## src/rtl/synth_pkg.sv

```systemverilog
// Shared constants and types for the TDM synthesiser voice path.
package synth_pkg;

    localparam int VOICES_DEF      = 4;
    localparam int VOICES_BITS_DEF = 2;
    localparam int PHASE_W_DEF     = 24;
    localparam int ADDR_W_DEF      = 8;

    typedef enum logic {
        ST_IDLE  = 1'b0,
        ST_SWEEP = 1'b1
    } seq_state_e;

    localparam logic [1:0] WAVE_SIN = 2'd0;
    localparam logic [1:0] WAVE_TRI = 2'd1;
    localparam logic [1:0] WAVE_SQR = 2'd2;
    localparam logic [1:0] WAVE_SAW = 2'd3;

endpackage

```

## src/rtl/tdm_nco_sequencer_regfile.sv

```systemverilog
// Per-voice phase / tuning word / enable storage with sweep and config ports.
module tdm_phase_regfile
    import synth_pkg::*;
#(
    parameter int VOICES      = VOICES_DEF,
    parameter int VOICES_BITS = VOICES_BITS_DEF,
    parameter int PHASE_W     = PHASE_W_DEF
) (
    input  logic                   clk_i,
    input  logic                   rst_n_i,
    input  logic [VOICES_BITS-1:0] rd_slot_i,
    output logic [PHASE_W-1:0]     rd_phase_o,
    output logic [PHASE_W-1:0]     rd_tw_o,
    output logic                   rd_en_o,
    input  logic                   wr_en_i,
    input  logic [VOICES_BITS-1:0] wr_slot_i,
    input  logic [PHASE_W-1:0]     wr_phase_i,
    input  logic                   cfg_we_i,
    input  logic [VOICES_BITS-1:0] cfg_chan_i,
    input  logic [PHASE_W-1:0]     cfg_tw_i,
    input  logic                   cfg_en_i,
    input  logic                   cfg_phase_rst_i
);

    logic [PHASE_W-1:0] phase_q [VOICES];
    logic [PHASE_W-1:0] phase_d [VOICES];
    logic [PHASE_W-1:0] tw_q    [VOICES];
    logic [PHASE_W-1:0] tw_d    [VOICES];
    logic               en_q    [VOICES];
    logic               en_d    [VOICES];

    // Reads see the pre-edge values, so a colliding config write only lands after the read.
    assign rd_phase_o = phase_q[rd_slot_i];
    assign rd_tw_o    = tw_q[rd_slot_i];
    assign rd_en_o    = en_q[rd_slot_i];

    // Next-state per voice: a phase clear from config beats the sweep accumulate.
    always_comb begin
        for (int v = 0; v < VOICES; v++) begin
            phase_d[v] = phase_q[v];
            tw_d[v]    = tw_q[v];
            en_d[v]    = en_q[v];
            if (cfg_we_i && (cfg_chan_i == VOICES_BITS'(v))) begin
                tw_d[v] = cfg_tw_i;
                en_d[v] = cfg_en_i;
            end else begin
                tw_d[v] = tw_q[v];
                en_d[v] = en_q[v];
            end
            if (cfg_we_i && cfg_phase_rst_i && (cfg_chan_i == VOICES_BITS'(v))) begin
                phase_d[v] = {PHASE_W{1'b0}};
            end else if (wr_en_i && (wr_slot_i == VOICES_BITS'(v))) begin
                phase_d[v] = wr_phase_i;
            end else begin
                phase_d[v] = phase_q[v];
            end
        end
    end

    // Storage registers.
    always_ff @(posedge clk_i or negedge rst_n_i) begin
        if (!rst_n_i) begin
            for (int v = 0; v < VOICES; v++) begin
                phase_q[v] <= {PHASE_W{1'b0}};
                tw_q[v]    <= {PHASE_W{1'b0}};
                en_q[v]    <= 1'b0;
            end
        end else begin
            for (int v = 0; v < VOICES; v++) begin
                phase_q[v] <= phase_d[v];
                tw_q[v]    <= tw_d[v];
                en_q[v]    <= en_d[v];
            end
        end
    end

endmodule

```

## src/rtl/tdm_nco_sequencer.sv

```systemverilog
// Sweeps every voice once per sample tick, emitting wavetable addresses in TDM slots.
module tdm_nco_sequencer
    import synth_pkg::*;
#(
    parameter int VOICES      = VOICES_DEF,
    parameter int VOICES_BITS = VOICES_BITS_DEF,
    parameter int PHASE_W     = PHASE_W_DEF,
    parameter int ADDR_W      = ADDR_W_DEF
) (
    input  logic                   sys_clk,
    input  logic                   sys_rst_n,
    input  logic                   tick,
    input  logic                   cfg_we,
    input  logic [VOICES_BITS-1:0] cfg_chan,
    input  logic [PHASE_W-1:0]     cfg_tw,
    input  logic                   cfg_en,
    input  logic                   cfg_phase_rst,
    output logic [ADDR_W-1:0]      nco_addr_out,
    output logic                   chan_en_out,
    output logic [VOICES_BITS-1:0] chan_num_out,
    output logic                   addr_valid,
    output logic                   frame_done,
    output logic                   overrun
);

    localparam logic [VOICES_BITS-1:0] LAST_SLOT = VOICES_BITS'(VOICES - 1);
    localparam logic [VOICES_BITS-1:0] SLOT_ONE  = {{(VOICES_BITS-1){1'b0}}, 1'b1};

    seq_state_e             state_q, state_d;
    logic [VOICES_BITS-1:0] slot_q, slot_d;
    logic [ADDR_W-1:0]      addr_q, addr_d;
    logic                   chan_en_q, chan_en_d;
    logic [VOICES_BITS-1:0] chan_num_q, chan_num_d;
    logic                   valid_q, valid_d;
    logic                   frame_done_q, frame_done_d;
    logic                   overrun_q, overrun_d;

    logic [PHASE_W-1:0]     rd_phase_s;
    logic [PHASE_W-1:0]     rd_tw_s;
    logic                   rd_en_s;
    logic                   sweep_we_s;
    logic [PHASE_W-1:0]     sweep_phase_s;

    assign sweep_phase_s = rd_phase_s + rd_tw_s;

    tdm_phase_regfile #(
        .VOICES      (VOICES),
        .VOICES_BITS (VOICES_BITS),
        .PHASE_W     (PHASE_W)
    ) u_regfile (
        .clk_i           (sys_clk),
        .rst_n_i         (sys_rst_n),
        .rd_slot_i       (slot_q),
        .rd_phase_o      (rd_phase_s),
        .rd_tw_o         (rd_tw_s),
        .rd_en_o         (rd_en_s),
        .wr_en_i         (sweep_we_s),
        .wr_slot_i       (slot_q),
        .wr_phase_i      (sweep_phase_s),
        .cfg_we_i        (cfg_we),
        .cfg_chan_i      (cfg_chan),
        .cfg_tw_i        (cfg_tw),
        .cfg_en_i        (cfg_en),
        .cfg_phase_rst_i (cfg_phase_rst)
    );

    // Sweep FSM: next state, slot counter, output register inputs and overrun.
    always_comb begin
        state_d      = state_q;
        slot_d       = slot_q;
        addr_d       = addr_q;
        chan_en_d    = chan_en_q;
        chan_num_d   = chan_num_q;
        valid_d      = 1'b0;
        frame_done_d = 1'b0;
        overrun_d    = overrun_q;
        sweep_we_s   = 1'b0;
        case (state_q)
            ST_IDLE: begin
                if (tick) begin
                    state_d = ST_SWEEP;
                    slot_d  = {VOICES_BITS{1'b0}};
                end else begin
                    state_d = ST_IDLE;
                end
            end
            ST_SWEEP: begin
                addr_d       = rd_phase_s[PHASE_W-1 -: ADDR_W];
                chan_en_d    = rd_en_s;
                chan_num_d   = slot_q;
                valid_d      = 1'b1;
                frame_done_d = (slot_q == LAST_SLOT);
                sweep_we_s   = rd_en_s;
                if (slot_q == LAST_SLOT) begin
                    state_d = ST_IDLE;
                    slot_d  = {VOICES_BITS{1'b0}};
                end else begin
                    slot_d  = slot_q + SLOT_ONE;
                end
                // A tick during a sweep is dropped, but remembered until reset.
                if (tick) begin
                    overrun_d = 1'b1;
                end else begin
                    overrun_d = overrun_q;
                end
            end
            default: begin
                state_d = ST_IDLE;
                slot_d  = {VOICES_BITS{1'b0}};
            end
        endcase
    end

    // State and registered outputs.
    always_ff @(posedge sys_clk or negedge sys_rst_n) begin
        if (!sys_rst_n) begin
            state_q      <= ST_IDLE;
            slot_q       <= {VOICES_BITS{1'b0}};
            addr_q       <= {ADDR_W{1'b0}};
            chan_en_q    <= 1'b0;
            chan_num_q   <= {VOICES_BITS{1'b0}};
            valid_q      <= 1'b0;
            frame_done_q <= 1'b0;
            overrun_q    <= 1'b0;
        end else begin
            state_q      <= state_d;
            slot_q       <= slot_d;
            addr_q       <= addr_d;
            chan_en_q    <= chan_en_d;
            chan_num_q   <= chan_num_d;
            valid_q      <= valid_d;
            frame_done_q <= frame_done_d;
            overrun_q    <= overrun_d;
        end
    end

    assign nco_addr_out = addr_q;
    assign chan_en_out  = chan_en_q;
    assign chan_num_out = chan_num_q;
    assign addr_valid   = valid_q;
    assign frame_done   = frame_done_q;
    assign overrun      = overrun_q;

endmodule

```

## config.mk

```make
export PLATFORM = asap7
export DESIGN_NAME = tdm_nco_sequencer
export DESIGN_NICKNAME = d
export VERILOG_FILES = /design/src/rtl/synth_pkg.sv /design/src/rtl/tdm_nco_sequencer_regfile.sv /design/src/rtl/tdm_nco_sequencer.sv
export SDC_FILE = /design/constraint.sdc
export NUM_CORES = 1
export LEC_CHECK = 0
export BUFFER_PORTS_ARGS = -buffer_cell BUFx3_ASAP7_75t_R
export CORE_ASPECT_RATIO = 1.5
export CORE_MARGIN = 0.5
export CORE_UTILIZATION = 55
export CORNER = BC
export CTS_BUF_LIST = BUFx2_ASAP7_75t_R
export CTS_CLUSTER_SIZE = 20
export DETAILED_ROUTE_END_ITERATION = 7
export PLACE_DENSITY = 0.87
export RECOVER_POWER = 100
export SYNTH_ARGS = -nofsm -noshare
export SYNTH_HDL_FRONTEND = slang
export SYNTH_SLANG_ARGS = --single-unit
```

## constraint.sdc

```tcl
# times in ps, capacitances in fF
create_clock -name sys_clk -period 330 [get_ports sys_clk]
set_input_delay 66 -clock sys_clk [delete_from_list [all_inputs] [get_ports sys_clk]]
set_output_delay 66 -clock sys_clk [all_outputs]
set_load 10 [all_outputs]
```

==> results of run 1 <==
==> metal layers <==
metal / GRT usage / wire length (um)
M2: 0.267 / 1190
M4: 0.0187 / 461
M3: 0.304 / 2450
M6: 0 / 0
M5: 0.0389 / 159
M7: 0.00154 / 6
==> per-stage QoR <==
step | instance area (um2) | setup slack, ps | hold slack (ps) | utilization
final | 228 | -37.5 | 6.38 | 0.646
after global routing | 228 | -34.6 | 0.342 | 0.646
after CTS | 226 | -21.0 | 3.43 | 0.640
after detailed placement | 221 | -19.3 | 38.0 | 0.627
after global placement | 221 | -13.5 | 37.0 | 0.627
after floorplan | 207 | -22.4 | 36.2 | -
==> sequential cells by signal, indices dropped and copies added (netlist names), 2 cells and up <==
signal,cells
u_regfile.tw_q,96
chan_num_out,2
nco_addr_out,8
u_regfile.en_q,4
u_regfile.phase_q,96
slot_q,2
==> cells in the final DEF (no fill, tap or decap), types with 17 or more instances in the layout <==
cell type and count:
XNOR2x2 24, MAJx2 17, AND2x2 66, OR2x2 34, AO221x1 19, AND3x1 20
BUFx2 62, NOR2x1 121, BUFx3 160, AOI21x1 20, OA21x2 24, AO21x1 124
AO211x2 51, OAI22x1 91, TIEHIx1 213, INVx1 89, AOI211x1 25, NAND2x1 85
DFFASRHQNx1 213, OA211x2 62
==> worst max-delay path, stage by stage, from the launching register on <==
cell and delay [ps]:
DFFASRHQNx1 51, BUFx6f 21, BUFx6f 17, BUFx16f 18, NAND2x1 22, OA211x2 25, OR2x2 18, XOR2x2 33
AND2x4 20, BUFx3 16, AND5x1 31, OAI21x1 14, OAI21x1 11, AO221x1 20
==> worst paths after layout <==
path	startpoint	end	slack (ps)	cells after the start
hold / removal	tick	overrun$_DFFE_PN0P_	6	2
setup / recovery	slot_q[0]$_DFFE_PN0P_	u_regfile.phase_q[93]$_DFFE_PN0P_	-37	13
setup reg to reg	slot_q[0]$_DFFE_PN0P_	u_regfile.phase_q[93]$_DFFE_PN0P_	-37	13
max in group asynchronous	sys_rst_n	u_regfile.phase_q[43]$_DFFE_PN0P_	145	3
min in group asynchronous	sys_rst_n	u_regfile.tw_q[73]$_DFFE_PN0P_	10	2
hold reg to reg	u_regfile.phase_q[75]$_DFFE_PN0P_	u_regfile.phase_q[75]$_DFFE_PN0P_	38	1
==> area by class of cell <==
cell class | count | area [um2]
clock inverters | 5 | 0.321
inverters | 91 | 4.05
clock buffers | 47 | 3.43
repair buffers | 200 | 19.4
multi-input cells | 907 | 106
fillers | 1665 | 125
tie cells | 213 | 9.32
flip-flops and latches | 213 | 80.7
well taps | 170 | 4.96
==> logic make-up after synthesis <==
| logic type | Yosys count | share of synthesized area |
|---|---|---|
| AOI/OAI and AO/OA | 472 | 0.322 |
| and+or+nand+nor | 386 | 0.174 |
| xor gates and xnor gates | 31 | 0.0253 |
| DFF | 213 | 0.410 |
| buffers and inverters | 180 | 0.0559 |
| other | 1 | 0.000222 |
| adders and majority gates | 18 | 0.0124 |
==> what timing repair did <==
action | in CTS | in global routing
pin swaps | 1 | 17
setup endpoints to repair | 56 | 65
setup buffers | 1 | 11
hold endpoints to repair | 12 | 3
resized for setup | 11 | 23
hold buffers | 1 | 2
cloned | 0 | 2
==> results.md, run 1 <==
- First-pass GRT wire length: around 6600 um
- N_diodes: 0
- First-pass detailed-route iteration total: 4
- Layout area overhead: 16.0%
- Post-Syn Area: 197 um2
- Die area: slightly below 400 um2
- IO Count: 46
- Nets: 1694
- Failing checks: max-slew violations, negative setup slack
- ANT nets after route: 0
- GRT Total Usage: 0.131
- Drt drc: 0
- Share of layout cells above drive strength 1: 0.345
- Starting Density: 0.557
- F_max: 2720 MHz
- Synth area leader: DFFASRHQNx1
- Detail Placement HPWL: 3150 um
- Setup CP Type: flop to flop
- Warning count from the yosys run: 1
- Post-synth ARST share: 1.00
- RePlAce Congestion: 0.639
- Global route overflow: 0
- Clock Sinks: around 210
- Flops & latches, synth: 213
- Avg Inst Size Synth: 0.151 um2
- Core ar.: 353 um2
- Required time of the critical path: 383 ps
- Crit path max fanout: 64
- Vert. Die Dim: between 20 and 25 um
- Drt first-iter violations: 410
- Max-slew violation count: between 60 and 70
- Most numerous cell in the Yosys netlist: DFFASRHQNx1
- Core Rows: 85
- Total negative slack: -1159 ps
- CTS tree: done
- Mapped Cells: 1301
- Synth top area share: 0.410
- Slew @ Worst Pin: 346 ps
- Commonest cells post-synth: DFFASRHQNx1 (213), AO21x1 (126), NOR2x1 (121)
- Worst-Skew Late Latency: 74 ps
- Wirelength per Cell: 2.31 um
- Status: complete, but fails checks
- Arr. time, crit path: 421 ps
- Maximum number of pins on one net before global-route repair: 90
- Leading post-synthesis cells by cell area: DFFASRHQNx1 (41%), OAI22x1 (6.7%), AO211x2 (6.0%)
- Vias per cell: 7.61
- Clk slew on worst S/H paths: 19 ps
- Critical path endpoint category: flop
- Clock root buffer: BUFx2
- Relative slew slack: -0.0812
- Final count of hold timing violations: 0
- WL final: 4270 um
- Netlist cell types: 42
- Routed vias: about 14000
- # setup viols final: 56
- Fin crit share: 1.11
- Maxcap violations: 0
- Max Root-Sink Buffers: 3
- Die width: 16.4 um
- RSZ-0062 raised after global routing: true
- Placed Cells: 1777
- Nature of the critical path startpoint: flop
- Vias in the first global route: about 13000
- Port bufs: 45
- Worst clock skew: 11.2 ps
- Min Tclk post-route: between 300 and 400 ps
- Hold Path Class: input port to flop
- # H-tree levels: 2
- Num CTS Buffers: 35
- Setup slack after layout: -37.5 ps
- Ys flop type: DFFASRHQNx1
- Post-Layout Cell Count: 1846
- Post-synthesis sequential area ratio: 0.410
Power of run 1 is left out: the tool's default activity adds up to more than one toggle a clock period on the data nets, which glitch-free logic cannot reach.
==> run 2, diff against run 1 <==
--- a/config.mk
+++ b/config.mk
@@ -18,3 +18,4 @@
 export SYNTH_ARGS = -nofsm -noshare
 export SYNTH_HDL_FRONTEND = slang
 export SYNTH_SLANG_ARGS = --single-unit
+export TNS_END_PERCENT = 30
==> results.md, run 2 (same netlist as run 1, synthesis figures left out) <==
- Status: complete, but fails checks
- Failing checks: negative setup slack
- CP Cell Sequence: BUFx6f > BUFx6f > BUFx6f > AND2x2 > AO211x2 > BUFx3 > AOI22x1 > MAJx2 > MAJx2 > AO21x1 > NOR2x1 > OR5x1 > OAI22x1
- Die area: 397 um2
- CP max stage delay: 47 ps
- N_diodes: 0
- Num CTS Buffers: 35
- First-pass detailed-route iteration total: 6
- CTS tree: done
- Die width: approximately 16 um
- Crit path max fanout: 32
- Vert. Die Dim: ~24 um
- Core ar.: 353 um2
- Critical path endpoint category: flop
- Vias in the first global route: around 13000
- Detail Placement HPWL: between 3000 and 4000 um
- Most frequent cells in the layout: DFFASRHQNx1 (213), TIEHIx1 (213), BUFx3 (159)
- ANT nets after route: 0
- Max-slew violation count: 0
- Final count of hold timing violations: 0
- Relative slew slack: 0.365
- Layout area overhead: 15.1%
- # H-tree levels: 2
- Buf+Inv Stages, Crit Path: 4
- Final Cell Area: roughly 230 um2
- Most frequent CP cell: BUFx6f
- IO Count: 46
- Nets: 1692
- RePlAce Congestion: 0.623
- Drt first-iter violations: ~410
- WL final: ~4400 um
- Clock root buffer: BUFx2
- Cell family with most CP delay: buffers and inverters
- Setup WS pre-CTS: -12.3 ps
- First-pass GRT wire length: between 6000 and 7000 um
- Placed cell areas: 222 um2
- Share of layout cells above drive strength 1: 0.343
- Setup CP Type: flop to flop
- RSZ-0062 raised after global routing: true
- # setup viols final: 56
- Drt drc: 0
- Vias per cell: 7.66
- Crit-path slowest cell: OR5x1
- Wirelength per Cell: 2.37 um
- Clk slew on worst S/H paths: 18 ps
- GRT Total Usage: 0.134
- F_max: 2790 MHz
- Max Root-Sink Buffers: 3
- Core Rows: 85
- Required time of the critical path: 380 ps
- Port bufs: 45
- Fin crit share: 1.09
- Maximum number of pins on one net before global-route repair: 56
- Worst clock skew: 8.46 ps
- Starting Density: 0.557
- Worst-Skew Late Latency: around 71 ps
- Arr. time, crit path: 408 ps
- Routed vias: roughly 14000
- Clock Sinks: between 200 and 250
- Slew @ Worst Pin: between 200 and 250 ps
- Setup slack after layout: -28.4 ps
- Maxcap violations: 0
- Hold Path Class: input port to flop
- Min Tclk post-route: roughly 360 ps
- Global route overflow: 0
- Nature of the critical path startpoint: flop
==> run 2: changes by cell type in the layout (fill, tap and decap cells not counted), sizes merged <==
cell / previous run / this run
BUF: 247 / 240
INV: 96 / 99
==> run 2: path summary, 6_finish.rpt <==
check | depth (start not counted) | start | endpoint | slack (ps)
max reg2reg | 13 | slot_q[0]$_DFFE_PN0P_ | u_regfile.phase_q[94]$_DFFE_PN0P_ | -28
max in group asynchronous | 2 | sys_rst_n | u_regfile.phase_q[22]$_DFFE_PN0P_ | 155
max | 13 | slot_q[0]$_DFFE_PN0P_ | u_regfile.phase_q[94]$_DFFE_PN0P_ | -28
min | 2 | tick | overrun$_DFFE_PN0P_ | 7
min reg2reg | 1 | u_regfile.phase_q[26]$_DFFE_PN0P_ | u_regfile.phase_q[26]$_DFFE_PN0P_ | 37
min in group asynchronous | 1 | sys_rst_n | u_regfile.tw_q[8]$_DFFE_PN0P_ | 24
==> run 2: metal layers <==
layer,GRT usage,vias up,wire (um)
M6,0,0,0
M7,0,-,0
M1,-,5140,-
M5,0.0391,0,171
M2,0.278,7846,1240
M3,0.308,1015,2450
M4,0.0235,117,515
==> run 2: area by class of cell <==
type	instances	area, um2
fillers	1690	127
multi-input cells	907	105
flip-flops and latches	213	80.7
repair buffers	198	18.5
tie cells	213	9.32
well taps	170	4.96
inverters	91	4.04
clock buffers	42	3.06
clock inverters	8	0.525
==> run 2: metrics by stage <==
stage / setup TNS (ps) / utilization / cells / hold slack [ps]
CTS: -509 / 0.641 / 1838 / 3.40
detailed placement: -290 / 0.630 / 1785 / 37.4
global route: -1223 / 0.641 / 1842 / 0.0326
floorplan: -155 / - / 1513 / 36.2
finish: -934 / 0.641 / 1842 / 6.77
global placement: -139 / 0.630 / 1785 / 37.2
==> run 2: timing repair <==
| item | in CTS | in global routing |
|---|---|---|
| hold endpoints to repair | 0 | 4 |
| pin swaps | 8 | 5 |
| gates resized for setup | 6 | 3 |
| setup endpoints to repair | 53 | 58 |
| hold buffers | 0 | 3 |
| setup buffers | 3 | 1 |
Power of run 2 is left out for the same reason.
==> run 3, diff against run 2 <==
--- a/config.mk
+++ b/config.mk
@@ -7,7 +7,7 @@
 export LEC_CHECK = 0
 export BUFFER_PORTS_ARGS = -buffer_cell BUFx3_ASAP7_75t_R
 export CORE_ASPECT_RATIO = 1.5
-export CORE_MARGIN = 0.5
+export CORE_MARGIN = 0.75
 export CORE_UTILIZATION = 55
 export CORNER = BC
 export CTS_BUF_LIST = BUFx2_ASAP7_75t_R
==> results.md, run 3 (same netlist as run 1, synthesis figures left out) <==
- Nets: ~1700
- Num CTS Buffers: 36
- Placed cell areas: 222 um2
- Routed vias: 14040
- Die width: 16.9 um
- Die area: 418 um2
- Drt first-iter violations: 305
- Core ar.: 353 um2
- Port bufs: 45
- Min Tclk post-route: 359 ps
- Relative slew slack: 0.313
- Starting Density: 0.557
- Max Root-Sink Buffers: 3
- Nature of the critical path startpoint: flop
- Maxcap violations: 0
- Most frequent cells in the layout: DFFASRHQNx1 (213), TIEHIx1 (213), BUFx3 (131)
- CP Cell Sequence: BUFx6f > BUFx6f > BUFx6f > AND2x2 > AO211x2 > BUFx3 > AOI22x1 > MAJx2 > MAJx2 > AO21x1 > NOR2x1 > OR5x2 > OAI22x1
- Drt drc: 0
- Vias in the first global route: around 13000
- Layout area overhead: 15.8%
- IO Count: 46
- Most frequent CP cell: BUFx6f
- Status: complete, but fails checks
- CP max stage delay: 48 ps
- Failing checks: negative setup slack
- Max-slew violation count: 0
- Global route overflow: 0
- Setup CP Type: flop to flop
- ANT nets after route: 0
- Core Rows: 85
- Clock root buffer: BUFx2
- Worst-Skew Late Latency: 74 ps
- Clock Sinks: 213
- CTS tree: done
- Fin crit share: 1.09
- Final Cell Area: between 200 and 250 um2
- Hold Path Class: input port to flop
- Setup slack after layout: -29.4 ps
- Vert. Die Dim: 24.7 um
- First-pass GRT wire length: 6820 um
- Buf+Inv Stages, Crit Path: 4
- Cell family with most CP delay: simple AND/OR/NAND/NOR gates
- WL final: about 4400 um
- Crit-path slowest cell: OR5x2
- Clk slew on worst S/H paths: 22 ps
- Detail Placement HPWL: 3260 um
- Vias per cell: approximately 7.6
- Slew @ Worst Pin: 220 ps
- RSZ-0062 raised after global routing: true
- Worst clock skew: 11.5 ps
- Filler cell count in the final layout: 1724
- N_diodes: 0
- # setup viols final: 56
- Share of layout cells above drive strength 1: 0.352
- Required time of the critical path: about 380 ps
- Crit path max fanout: 33
- First-pass detailed-route iteration total: 4
- GRT Total Usage: 0.127
- Maximum number of pins on one net before global-route repair: 62
- Critical path endpoint category: flop
- Wirelength per Cell: 2.34 um
- Arr. time, crit path: 411 ps
- # H-tree levels: 2
- RePlAce Congestion: ~0.62
- Final count of hold timing violations: 0
- F_max: approximately 2800 MHz
## run 3: cell types whose count changed in the layout (fill, tap and decap cells not counted), sizes merged
cell,before,now
INV,99,102
BUF,240,253
## run 3: final timing paths
path	from	to	slack, ps	cells after the start
max reg2reg	slot_q[0]$_DFFE_PN0P_	u_regfile.phase_q[22]$_DFFE_PN0P_	-29	13
min	cfg_tw[1]	u_regfile.tw_q[25]$_DFFE_PN0P_	5	2
min in group asynchronous	sys_rst_n	u_regfile.tw_q[76]$_DFFE_PN0P_	30	1
max	slot_q[0]$_DFFE_PN0P_	u_regfile.phase_q[22]$_DFFE_PN0P_	-29	13
min reg2reg	u_regfile.phase_q[75]$_DFFE_PN0P_	u_regfile.phase_q[75]$_DFFE_PN0P_	38	1
max in group asynchronous	sys_rst_n	u_regfile.phase_q[7]$_DFFE_PN0P_	164	2
## run 3: routing by layer
layer	wire length, um	global-route usage	vias to the layer above	part of all wire
M3	2460	0.295	904	0.57
M2	1210	0.251	7837	0.28
M7	2	0	-	0.00046
M6	0	0	2	0
M1	-	-	5161	-
M5	215	0.0457	2	0.049
M4	467	0.0231	134	0.11
## run 3: area by class of cell
class                           instances  area (um2)  share of cell area
Clock inverter                         11       0.714             0.00314
Sequential cell                       213        80.7               0.354
Timing Repair Buffer                  202        18.9              0.0827
Multi-Input combinational cell        907         105               0.463
Tap cell                              170        4.96              0.0218
Tie cell                              213        9.32              0.0409
Inverter                               91        4.10              0.0180
Clock buffer                           51        3.72              0.0163
## run 3: timing repair
| action | 4_1_cts | 5_1_grt |
|---|---|---|
| setup buffers | 0 | 4 |
| pin swaps | 9 | 16 |
| gates cloned | 0 | 0 |
| gates resized for setup | 2 | 20 |
| setup endpoints to repair | 56 | 62 |
| hold buffers | 0 | 9 |
| endpoints found under the hold margin | 0 | 14 |
## run 3: per-stage QoR
step	hold slack, ps	utilization	TNS (ps)	setup slack [ps]	std cells
5_1_grt	0.00473	0.645	-1157	-29.8	1858
3_5_place_dp	37.5	0.629	-222	-11.0	1783
2_1_floorplan	36.2	-	-155	-22.8	1513
6_report	5.09	0.645	-919	-29.4	1858
3_3_place_gp	37.1	0.629	-127	-9.74	1783
4_1_cts	2.16	0.642	-545	-19.5	1845
Power of run 3 is left out for the same reason.
